**config.mk**
```make
export PLATFORM = asap7
export DESIGN_NAME = rr_operand_mux
export DESIGN_NICKNAME = d
export VERILOG_FILES = /design/src/rtl/calc_pkg.sv /design/src/rtl/rr_arbiter.sv /design/src/rtl/rr_operand_mux.sv
export SDC_FILE = /design/constraint.sdc
export NUM_CORES = 1
export LEC_CHECK = 0
export BUFFER_PORTS_ARGS = -buffer_cell BUFx2_ASAP7_75t_R
export CAP_MARGIN = 20
export CORE_MARGIN = 1
export CORE_UTILIZATION = 56
export CORNER = BC
export DETAILED_ROUTE_END_ITERATION = 8
export PLACE_DENSITY_LB_ADDON = 0.15
export SYNTH_ARGS = -nofsm -noshare
export SYNTH_HDL_FRONTEND = slang
export SYNTH_SLANG_ARGS = --single-unit
export TNS_END_PERCENT = 50
```
**constraint.sdc**
```tcl
# times in ps, capacitances in fF
create_clock -name clk -period 380 [get_ports clk]
set_input_delay 76 -clock clk [delete_from_list [all_inputs] [get_ports clk]]
set_output_delay 76 -clock clk [all_outputs]
set_load 3 [all_outputs]
```
**src/rtl/calc_pkg.sv**
```systemverilog
// Shared constants and helpers for the binary calculator datapath.
//   clog2        : ceiling log2 used to size select/index fields
//   MAX_CHANNELS : upper bound on operand channels for any arbiter
//   ARB_RR/FIXED : arbitration mode encodings shared by all arbiters
package calc_pkg;

    localparam int unsigned MAX_CHANNELS = 16;

    localparam logic ARB_RR    = 1'b1;
    localparam logic ARB_FIXED = 1'b0;

    // Ceiling log2; returns 0 for n <= 1.
    function automatic int unsigned clog2(input int unsigned n);
        int unsigned r;
        int unsigned v;
        r = 0;
        v = (n > 0) ? n - 1 : 0;
        while (v > 0) begin
            r = r + 1;
            v = v >> 1;
        end
        return r;
    endfunction

endpackage

```
**src/rtl/rr_arbiter.sv**
```systemverilog
// Combinational arbiter: round-robin (search starts after i_ptr, wrapping)
// or fixed priority (lowest index wins), selected by i_mode.
//   i_req     : per-channel request vector
//   i_ptr     : index of the last granted channel (RR mode only)
//   i_mode    : ARB_RR or ARB_FIXED
//   i_enable  : when low, no grant is issued
//   o_grant_c : one-hot grant
//   o_idx_c   : encoded index of the granted channel
//   o_valid_c : a grant was issued
module rr_arbiter
    import calc_pkg::*;
#(
    parameter  int unsigned CHANNELS = 4,
    localparam int unsigned SELW     = (clog2(CHANNELS) < 1) ? 1 : clog2(CHANNELS)
) (
    input  logic [CHANNELS-1:0] i_req,
    input  logic [SELW-1:0]     i_ptr,
    input  logic                i_mode,
    input  logic                i_enable,
    output logic [CHANNELS-1:0] o_grant_c,
    output logic [SELW-1:0]     o_idx_c,
    output logic                o_valid_c
);

    logic [SELW-1:0] w_cand;

    // Priority search; the first hit freezes the result.
    always_comb begin
        o_grant_c = '0;
        o_idx_c   = '0;
        o_valid_c = 1'b0;
        w_cand    = '0;
        if (i_enable) begin
            if (i_mode == ARB_RR) begin
                for (int unsigned k = 1; k <= CHANNELS; k++) begin
                    w_cand = SELW'((32'(i_ptr) + k) % CHANNELS);
                    if (!o_valid_c && i_req[w_cand]) begin
                        o_valid_c = 1'b1;
                        o_idx_c   = w_cand;
                    end
                end
            end else begin
                for (int unsigned i = 0; i < CHANNELS; i++) begin
                    if (!o_valid_c && i_req[i]) begin
                        o_valid_c = 1'b1;
                        o_idx_c   = SELW'(i);
                    end
                end
            end
            if (o_valid_c) begin
                o_grant_c[o_idx_c] = 1'b1;
            end
        end
    end

endmodule

```
**src/rtl/rr_operand_mux.sv**
```systemverilog
// N-channel operand selector: arbitrates among valid sources and passes the
// winner through one registered output stage with valid/ready on both sides.
//   clk, rst_n           : clock, async active-low reset
//   in_data/in_valid     : packed channel data (channel i at [i*WIDTH +: WIDTH])
//   in_ready             : per-channel accept, at most one bit high
//   force_en/force_sel   : restrict eligibility to a single channel
//   out_data/out_sel     : registered winner data and its channel index
//   out_valid/out_ready  : output handshake
module rr_operand_mux
    import calc_pkg::*;
#(
    parameter  int unsigned WIDTH    = 4,
    parameter  int unsigned CHANNELS = 4,
    parameter  bit          RR_MODE  = 1'b1,
    localparam int unsigned SELW     = (clog2(CHANNELS) < 1) ? 1 : clog2(CHANNELS)
) (
    input  logic                      clk,
    input  logic                      rst_n,
    input  logic [CHANNELS*WIDTH-1:0] in_data,
    input  logic [CHANNELS-1:0]       in_valid,
    output logic [CHANNELS-1:0]       in_ready,
    input  logic                      force_en,
    input  logic [SELW-1:0]           force_sel,
    output logic [WIDTH-1:0]          out_data,
    output logic [SELW-1:0]           out_sel,
    output logic                      out_valid,
    input  logic                      out_ready
);

    if (CHANNELS < 2 || CHANNELS > MAX_CHANNELS) begin : g_bad_channels
        $error("rr_operand_mux: CHANNELS out of range");
    end

    logic [SELW-1:0]       r_ptr;
    logic [WIDTH-1:0]      r_data;
    logic [SELW-1:0]       r_sel;
    logic                  r_valid;

    logic                  w_load_en;
    logic [CHANNELS-1:0]   w_force_mask;
    logic [CHANNELS-1:0]   w_req;
    logic [CHANNELS-1:0]   w_grant;
    logic [SELW-1:0]       w_idx;
    logic                  w_gnt_valid;
    logic                  w_xfer;
    logic [WIDTH-1:0]      w_sel_data;

    // Output stage can take a word when empty or draining this cycle.
    assign w_load_en = !r_valid || out_ready;

    // Decode force_sel; an index >= CHANNELS matches no bit, so no grant.
    always_comb begin
        w_force_mask = '0;
        for (int unsigned i = 0; i < CHANNELS; i++) begin
            w_force_mask[i] = (force_sel == SELW'(i));
        end
    end

    assign w_req = force_en ? (in_valid & w_force_mask) : in_valid;

    // Gating with rst_n keeps in_ready low for the whole reset assertion.
    rr_arbiter #(
        .CHANNELS (CHANNELS)
    ) u_arb (
        .i_req     (w_req),
        .i_ptr     (r_ptr),
        .i_mode    (RR_MODE ? ARB_RR : ARB_FIXED),
        .i_enable  (w_load_en && rst_n),
        .o_grant_c (w_grant),
        .o_idx_c   (w_idx),
        .o_valid_c (w_gnt_valid)
    );

    assign in_ready = w_grant;
    assign w_xfer   = w_gnt_valid && |(in_valid & w_grant);

    // One-hot AND-OR data mux.
    always_comb begin
        w_sel_data = '0;
        for (int unsigned i = 0; i < CHANNELS; i++) begin
            if (w_grant[i]) begin
                w_sel_data = w_sel_data | in_data[i*WIDTH +: WIDTH];
            end
        end
    end

    // Output register and round-robin pointer.
    always_ff @(posedge clk or negedge rst_n) begin
        if (!rst_n) begin
            r_ptr   <= SELW'(CHANNELS - 1);
            r_data  <= '0;
            r_sel   <= '0;
            r_valid <= 1'b0;
        end else if (w_load_en) begin
            if (w_xfer) begin
                r_data  <= w_sel_data;
                r_sel   <= w_idx;
                r_valid <= 1'b1;
                if (RR_MODE) begin
                    r_ptr <= w_idx;
                end
            end else begin
                r_valid <= 1'b0;
            end
        end
    end

    assign out_data  = r_data;
    assign out_sel   = r_sel;
    assign out_valid = r_valid;

endmodule

```
; After elaboration in Yosys (flattened, before gate mapping)
; Cells that the tools add are included.
[op_classes]
add_sub_neg = 4
order_cmp = 6
n_eq_ne = 3
muxes = 33
n_bitwise = 5
n_reduce_logical = 14
[ops]
columns = operator, count
row1 = $mux W4, 7
row2 = $lt A2 B3 Y1 const B, 5
row3 = $mux W1, 15
row4 = $mux W2, 6
row5 = $or A4 B4 Y4, 3
row6 = $and A4 B4 Y4, 2
row7 = $bmux W1 S2, 4
row8 = $logic_and A1 B1 Y1, 6
row9 = $add A2 B1 Y2 const B, 2
row10 = $add A2 B2 Y2 const B, 2
row11 = $eq A2 B2 Y1 const B, 2
row12 = $logic_not A1 Y1, 4
row13 = $reduce_or A4 Y1, 1
row14 = $demux W1 S2, 1
row15 = $eq A2 B1 Y1 const B, 1
row16 = $ge A2 B1 Y1 const B, 1
row17 = $logic_not A2 Y1, 1
row18 = $reduce_and A2 Y1, 1
row19 = $logic_or A1 B1 Y1, 1
[word_totals]
regBits = 9
input_bits = 26
out_inout_bits = 11
wordCells = 69

; Logic depth before layout (Yosys ltp)
; Gate-level depths: netlist of run 1.
[depth]
word_depth = 32
depth_mapped = 9
mapped_depth_nobuf = 7

; By module
; A second synthesis of run 1 with hierarchy kept.
[unflattened]
hier_cells = 103
hier_area_um2 = 12.480
[modules_own_cells]
columns = mod, n_inst, cells_each, area_per_inst_um2, seq_area_each_um2
row1 = rr_operand_mux, 1, 62, 8.486, 3.412
row2 = rr_arbiter, 1, 41, 3.995, 0.000

; Least setup slack after synthesis of run 1
; Ideal clock, no wire load.
[synth_path]
path_kind = input -> output
start = input port force_en
end = output port in_ready[2]
arrival_ps = 218.0
t_required_ps = 304.0
setup_slack_ps = 86.0
stages = 8
path_buffers = 2
cell_sequence = INVx2 AO21x1 BUFx6f AO22x1 OA21x2 BUFx2 NAND2x1 NOR2x1
[synth_between]
elab_chain_cells = 23
elab_cells_between_ends = 35
cone_classes = order compare: 2 / mux: 26 / reduce/logical: 7
[synth_lines]
columns = item, line_no
row1 = from (decl), rr_operand_mux.sv:22  ; input logic force_en,
row2 = $mux W4 *, rr_operand_mux.sv:59  ; assign w_req = force_en ? (in_valid & w_force_mask) : in_valid;
row3 = $bmux W1 S2, rr_arbiter.sv:37  ; if (!o_valid_c && i_req[w_cand]) begin
row4 = $mux W1 (not written as such), rr_arbiter.sv:37
row5 = $mux W1, rr_arbiter.sv:37
row6 = $mux W1, rr_arbiter.sv:33  ; if (i_enable) begin
row7 = $logic_not A1 Y1, rr_arbiter.sv:37
row8 = $logic_and A1 B1 Y1, rr_arbiter.sv:37
row9 = $mux W1, rr_arbiter.sv:37
row10 = (+7 left out), --
row11 = $mux W2, rr_arbiter.sv:37
row12 = $mux W2, rr_arbiter.sv:33
row13 = $lt A2 B3 Y1 (not written as such) / $ge A2 B1 Y1 (equally long branches), rr_arbiter.sv:51  ; o_grant_c[o_idx_c] = 1'b1;
row14 = $logic_and A1 B1 Y1 (not written as such), rr_arbiter.sv:51
row15 = $mux W1 (not written as such), rr_arbiter.sv:51
row16 = $demux W1 S2, rr_arbiter.sv:51
row17 = $mux W4 *, rr_arbiter.sv:50  ; if (o_valid_c) begin
row18 = $mux W4 *, rr_arbiter.sv:33
row19 = to (decl), rr_operand_mux.sv:21  ; output logic [CHANNELS-1:0] in_ready,
; Mark *: on every way between the ends. The rest lies on a longest branch, timed or not. The select of a mux whose other input is x is not followed.

; Worst setup path in the final report of run 1
[layout_path]
start = input port force_en
end = output port in_ready[0]
; The elaborated chain is that of the path after synthesis.

==> results.py, run 1 <==
metrics = {
    "finish": {
        "drive_above_1_share_pct": 48.43,
        "diodes": 0,
        "area_delta_synth_final_pct": 23.99,
        "stdcell_area_um2": 18.39,
        "multi_input_area_um2": 9.929,
        "fin_util_pct": 74.53,
        "regArea_um2": 3.412,
        "fill_cells": 133,
        "final_cell_count_no_fill": 195,
        "fin_nets": 186,
    },
    "setup_path": {
        "start_kind": "input port",
        "worstSetupStartpoint": "force_en",
        "arrival_ps": 258,
        "cp_max_fo": 10,
        "worstPathRequired_ps": 304,
        "worstReg2RegStart": "r_ptr[1]$_DFFE_PN1P_",
        "path_class": "input port to output port",
        "endpoint_kind": "output port",
    },
    "timing": {
        "finalCritPeriodShare_pct": 87.96,
        "skew_ps": 2.099,
        "slew_viol_final": 0,
        "setup_viol": 0,
        "finalSetupTns_ps": 0,
        "timing.fmax_mhz": 2992,
        "rsz0062_at_grt": "false",
        "slew_headroom_pct": 78.77,
        "post-route-min-period_ps": 334.3,
        "worst_slew_pin_slew_ps": 67.95,
        "hold_viol": 0,
    },
    "place": {
        "dpl.cell_count": 191,
        "io_buffers": 36,
        "globalplace.congestion": 0.5101,
        "hpwl_um": 248.6,
        "dpl_cell_area_um2": 18.09,
    },
    "clock_network": {
        "cts_setup_buffers": 0,
        "cts_tree": "done",
        "worstSkewPairLatency_ps": 29,
        "clkSinkCount": 9,
        "clk_path_buf_depth": 2,
        "cts_resized": 0,
        "cts_max_level": 1,
        "cts_root_buf": "BUFx2",
        "cts_buffers": 3,
        "cts_hold_buffers": 0,
        "clkTransAtPathRegs_ps": 15,
    },
    "pwr": {
        "ir_worst_vdd_mv": 5.101,
        "p_per_area_nw_per_um2": 10670,
        "p_leak_nw": 9.044,
    },
    "floorplanning": {
        "die_h_um": 7.145,
        "start_util_pct": 60.11,
        "fp-row-count": 18,
        "die_w_um": 7.145,
        "design.die.area_um2": 51.05,
        "coreArea_um2": 24.67,
        "ioPinCount": 37,
    },
    "yosys": {
        "synth_common_cells": "13 x INVx1, 11 x AND2x2, 9 x DFFASRHQNx1",
        "yosys.cell_count.top_type": "INVx1",
        "synthesis.area_um2": 14.83,
        "synth-seq-cells": 9,
        "syn_inst": 118,
        "synth_area_leaders": "DFFASRHQNx1 23%, OA31x2 7.4%, AND2x2 6.5%, OAI21x1 6.3%, NAND2x1 4.7%",
        "yosysUniqueCellTypes": 34,
        "yosysSeqAreaShare_pct": 23.01,
        "synthFlopType": "DFFASRHQNx1",
        "synth_warnings": 1,
        "yosysTopAreaCell": "DFFASRHQNx1",
        "async_flop_share_pct": 100.0,
        "synth.top_cell.area_share_pct": 23.01,
        "avgSynthCellArea_um2": 0.1257,
    },
    "routing": {
        "vias_per_cell": 6.549,
        "drt-m2-wl_um": 108,
        "drt_iter0_drc": 23,
        "wl_per_cell_um": 1.590,
        "postRouteAntennaNets": 0,
        "route.m3.wl_um": 146,
        "finalWirelength_um": 310,
        "firstDrtPassIters": 3,
        "wl_m4_um": 39,
        "drc": 0,
        "vias": 1277,
    },
    "status": {
        "outcome": "complete, no violations",
    },
    "worst_hold_path": {
        "holdCritStartpoint": "out_sel[0]$_DFFE_PN0P_",
        "hp-class": "flip-flop to flip-flop",
    },
    "global_routing": {
        "grt_max_degree": 13,
        "grt_pass1_vias": 1254,
        "grt_use_total_pct": 7.821,
        "grt_pass1_wl_um": 519,
        "overflow": 0,
    },
    "job": {
        "drv_cap": 0,
    },
}
cell usage in the layout (no fill, tap or decap), drive strengths merged:
| cell | Yosys | routed |
|---|---|---|
| AOI22 | 4 | 4 |
| TIEHI | 1 | 9 |
| AND2 | 11 | 11 |
| INV | 15 | 15 |
| AO21 | 6 | 6 |
| AO211 | 1 | 1 |
| NAND3 | 1 | 1 |
| OR3 | 1 | 1 |
| OR4 | 1 | 1 |
| NOR2 | 2 | 2 |
| AND5 | 1 | 1 |
| AO32 | 1 | 1 |
| OA22 | 1 | 1 |
| OAI21 | 8 | 8 |
| OR2 | 1 | 1 |
| NAND2 | 8 | 8 |
| AO22 | 2 | 2 |
| AOI21 | 3 | 3 |
| OR5 | 2 | 2 |
| OA31 | 5 | 5 |
| DFFASRHQN | 9 | 9 |
| AO221 | 3 | 3 |
| AO31 | 1 | 1 |
| AND3 | 7 | 7 |
| BUF | 7 | 40 |
| OA211 | 5 | 5 |
| OA21 | 5 | 5 |
| AND4 | 6 | 6 |
path summary, 6_finish.rpt:
| path | slack, ps | endpoint | cells past startpoint |
|---|---|---|---|
| min reg2reg | 39 | out_sel[0]$_DFFE_PN0P_ | 1 |
| max | 46 | in_ready[0] | 8 |
| max in group asynchronous | 310 | r_ptr[0]$_DFFE_PN1P_ | 1 |
| max reg2reg | 132 | out_data[2]$_DFFE_PN0P_ | 7 |
| min | 39 | out_sel[0]$_DFFE_PN0P_ | 1 |
| min in group asynchronous | 45 | out_data[3]$_DFFE_PN0P_ | 1 |
final cells by class:
type / instances / share of cell area [%]
clock buffers: 4 / 1.586
inverters: 15 / 3.727
multi-input cells: 86 / 54.00
flip-flops and latches: 9 / 18.56
well taps: 36 / 5.710
tie cells: 9 / 2.141
repair buffers: 36 / 14.27
report_power, final:
part           internal (mW)  total (mW)  switching (mW)
registers             0.0451      0.0577          0.0126
clock network         0.0139      0.0278          0.0138
logic                 0.0524       0.111          0.0583
worst max-delay path, cell delays in order:
cell and delay [ps]:
BUFx2 17, INVx2 7, AO21x1 36, OA211x2 39, OA21x2 21, NOR2x1 22
AND3x1 22, BUFx2 17
state kept, by name (all words and copies together), names as in the netlist:
name / count
r_ptr: 2
out_sel: 2
out_data: 4
out_valid: 1
cells by family (layout without fill, tap and decap cells):
| family | Yosys count | count (layout) | share of synthesized area, % |
|---|---|---|---|
| flops | 9 | 9 | 23.01 |
| other cells | 1 | 9 | 0.2950 |
| buf+inv | 22 | 55 | 9.735 |
| simple gates | 41 | 41 | 26.16 |
| compound gates | 45 | 45 | 40.81 |
metrics by stage:
stage / power, mW / worst slack, ps / hold WS (ps)
3_3_place_gp: 0.1676 / 48.53 / 38.20
5_1_grt: 0.2030 / 40.22 / 39.30
3_5_place_dp: 0.1690 / 46.66 / 38.53
6_report: 0.1962 / 45.73 / 38.94
2_1_floorplan: 0.1497 / 85.96 / 37.06
4_1_cts: 0.1960 / 46.79 / 38.77
layer usage:
layer / track usage (%) / vias to the layer above / share of wire, %
M3: 15.16 / 101 / 47
M4: 3.060 / 20 / 13
M1: - / 507 / -
M5: 2.790 / 0 / 5.2
M6: 0 / 0 / 0
M7: 0 / - / 0
M2: 17.27 / 649 / 35
Power figures use the tool's default switching activity.
==> inputs of run 2 (changes only) <==
ABC_AREA = 1   (was unset)
CORE_UTILIZATION = 59   (was 56)
==> results.py, run 2 <==
metrics = {
    "routing": {
        "vias": 1486,
        "vias_per_cell": 5.827,
        "firstDrtPassIters": 3,
        "drc": 0,
        "route.m3.wl_um": 169,
        "drt_iter0_drc": 37,
        "drt-m2-wl_um": 121,
        "postRouteAntennaNets": 0,
        "wl_per_cell_um": 1.384,
        "wl_m4_um": 35,
        "top_layer": "M5",
        "finalWirelength_um": 353,
    },
    "pwr": {
        "p_leak_nw": 11.72,
        "p_per_area_nw_per_um2": 26000,
        "ir_worst_vdd_mv": 14.41,
    },
    "yosys": {
        "synthesis.area_um2": 19.52,
        "synth_area_leaders": "DFFASRHQNx1 17%, AOI21x1 13%, OAI21x1 13%, NAND3x1 9.9%, NOR2x1 8.1%",
        "synth_warnings": 1,
        "syn_inst": 166,
        "synth_common_cells": "28 x INVx1, 22 x AOI21x1, 22 x OAI21x1",
        "synth-seq-cells": 9,
        "async_flop_share_pct": 100.0,
        "synth.top_cell.area_share_pct": 17.48,
        "yosysUniqueCellTypes": 22,
        "avgSynthCellArea_um2": 0.1176,
        "yosysTopAreaCell": "DFFASRHQNx1",
        "synthFlopType": "DFFASRHQNx1",
        "yosys.cell_count.top_type": "INVx1",
        "yosysSeqAreaShare_pct": 17.48,
    },
    "floorplanning": {
        "coreArea_um2": 32.46,
        "design.die.area_um2": 60.09,
        "ioPinCount": 37,
        "fp-row-count": 21,
        "die_h_um": 7.752,
        "die_w_um": 7.752,
        "start_util_pct": 60.15,
    },
    "setup_path": {
        "worstPathRequired_ps": 304,
        "arrival_ps": 281,
        "worstReg2RegStart": "r_ptr[1]$_DFFE_PN1P_",
        "endpoint_kind": "output port",
        "start_kind": "input port",
        "worstSetupStartpoint": "force_sel[0]",
        "cp_max_fo": 5,
        "path_class": "input port to output port",
    },
    "clock_network": {
        "clkSinkCount": 9,
        "clkTransAtPathRegs_ps": 13,
        "clk_path_buf_depth": 2,
        "cts_buffers": 3,
        "worstSkewPairLatency_ps": 29,
        "cts_tree": "done",
        "cts_max_level": 1,
        "cts_root_buf": "BUFx2",
    },
    "timing": {
        "rsz0062_at_grt": "false",
        "post-route-min-period_ps": 356.7,
        "hold_viol": 0,
        "skew_ps": 1.711,
        "slew_viol_final": 0,
        "worst_slew_pin_slew_ps": 50.36,
        "finalCritPeriodShare_pct": 93.87,
        "slew_headroom_pct": 84.26,
        "finalSetupTns_ps": 0,
        "timing.fmax_mhz": 2804,
        "setup_viol": 0,
    },
    "worst_hold_path": {
        "holdCritStartpoint": "out_valid$_DFFE_PN0P_",
        "hp-class": "flip-flop to flip-flop",
    },
    "finish": {
        "largest_register_ffs": 4,
        "drive_above_1_share_pct": 29.58,
        "diodes": 0,
        "multi_input_area_um2": 13.27,
        "final_cell_mix": "39 x BUFx2, 28 x INVx1, 22 x OAI21x1, 22 x AOI21x1, 18 x NOR2x1",
        "fin_nets": 240,
        "regArea_um2": 3.412,
        "fin_util_pct": 72.69,
        "final_common_cell": "BUFx2",
        "fill_cells": 193,
        "area_delta_synth_final_pct": 20.83,
    },
    "global_routing": {
        "grt_pass1_wl_um": 606,
        "grt_pass1_vias": 1544,
        "grt_use_total_pct": 7.755,
        "grt_max_degree": 12,
        "overflow": 0,
    },
    "job": {
        "drv_cap": 0,
    },
    "place": {
        "io_buffers": 36,
        "hpwl_um": 322.9,
        "globalplace.congestion": 0.5122,
    },
    "status": {
        "outcome": "complete, no violations",
    },
}
==> run 2: logic make-up after synthesis <==
family / share of synthesized area, %
simple gates: 36.00
compound gates: 31.14
buf+inv: 14.34
flops: 17.48
xor+xnor: 0.8215
other cells: 0.2240
==> run 2: timing repair <==
item | in CTS | in global routing
hold buffers | 0 | 0
endpoints found under the setup margin | 0 | 1
resized for setup | 0 | 0
setup buffers | 0 | 1
==> run 2: metrics by stage <==
| stage | power [mW] | hold slack (ps) | setup WS [ps] | cells | area, µm² |
|---|---|---|---|---|---|
| 6_report | 0.6135 | 40.80 | 23.31 | 255 | 23.59 |
| 5_1_grt | 0.6377 | 41.97 | 15.82 | 255 | 23.59 |
| 4_1_cts | 0.6116 | 40.96 | 8.993 | 254 | 23.44 |
| 3_5_place_dp | 0.5699 | 40.84 | 24.37 | 250 | 22.99 |
| 3_3_place_gp | 0.5647 | 40.29 | 27.74 | 250 | 22.99 |
| 2_1_floorplan | 0.5146 | 39.09 | 48.33 | 174 | 19.87 |
==> run 2: per-layer routing <==
metal | track usage [%] | up-vias
M7 | 0 | -
M6 | 0 | 0
M5 | 3.270 | 0
M4 | 2.031 | 29
M3 | 16.43 | 89
M2 | 16.10 | 754
M1 | - | 614
==> run 2: worst paths after layout <==
path                                           endpoint  slack [ps]  depth (start not counted)
worst max-delay path                        in_ready[0]          23                         12
worst min-delay path              out_valid$_DFFE_PN0P_          41                          1
worst max register to register  out_data[2]$_DFFE_PN0P_         106                         12
worst min register to register    out_valid$_DFFE_PN0P_          41                          1
max in group asynchronous          r_ptr[1]$_DFFE_PN1P_         311                          1
min in group asynchronous       out_data[2]$_DFFE_PN0P_          45                          1
==> run 2: where the power goes <==
group	switching (mW)	leakage, nW	internal (mW)	total [mW]
clock	0.0129	0.359	0.0281	0.0411
combinational	0.331	10.3	0.167	0.497
sequential	0.0131	1.04	0.0620	0.0751
total	0.357	11.7	0.257	0.613
==> run 2: area by class of cell <==
cell class              instances  area share (%)
multi-input cells             115           56.24
well taps                      42           5.192
inverters                      35           7.293
clock buffers                   4           1.916
repair buffers                 41           13.23
flip-flops and latches          9           14.46
tie cells                       9           1.669
==> run 2: critical path, cell delays in order <==
cell and delay [ps]:
BUFx2 19, INVx2 13, OAI21x1 12, AOI21x1 25, OAI22x1 20, NOR2x2 13
NAND3x1 15, INVx2 11, NOR2x1 22, NAND3x1 26, INVx1 8, BUFx2 17
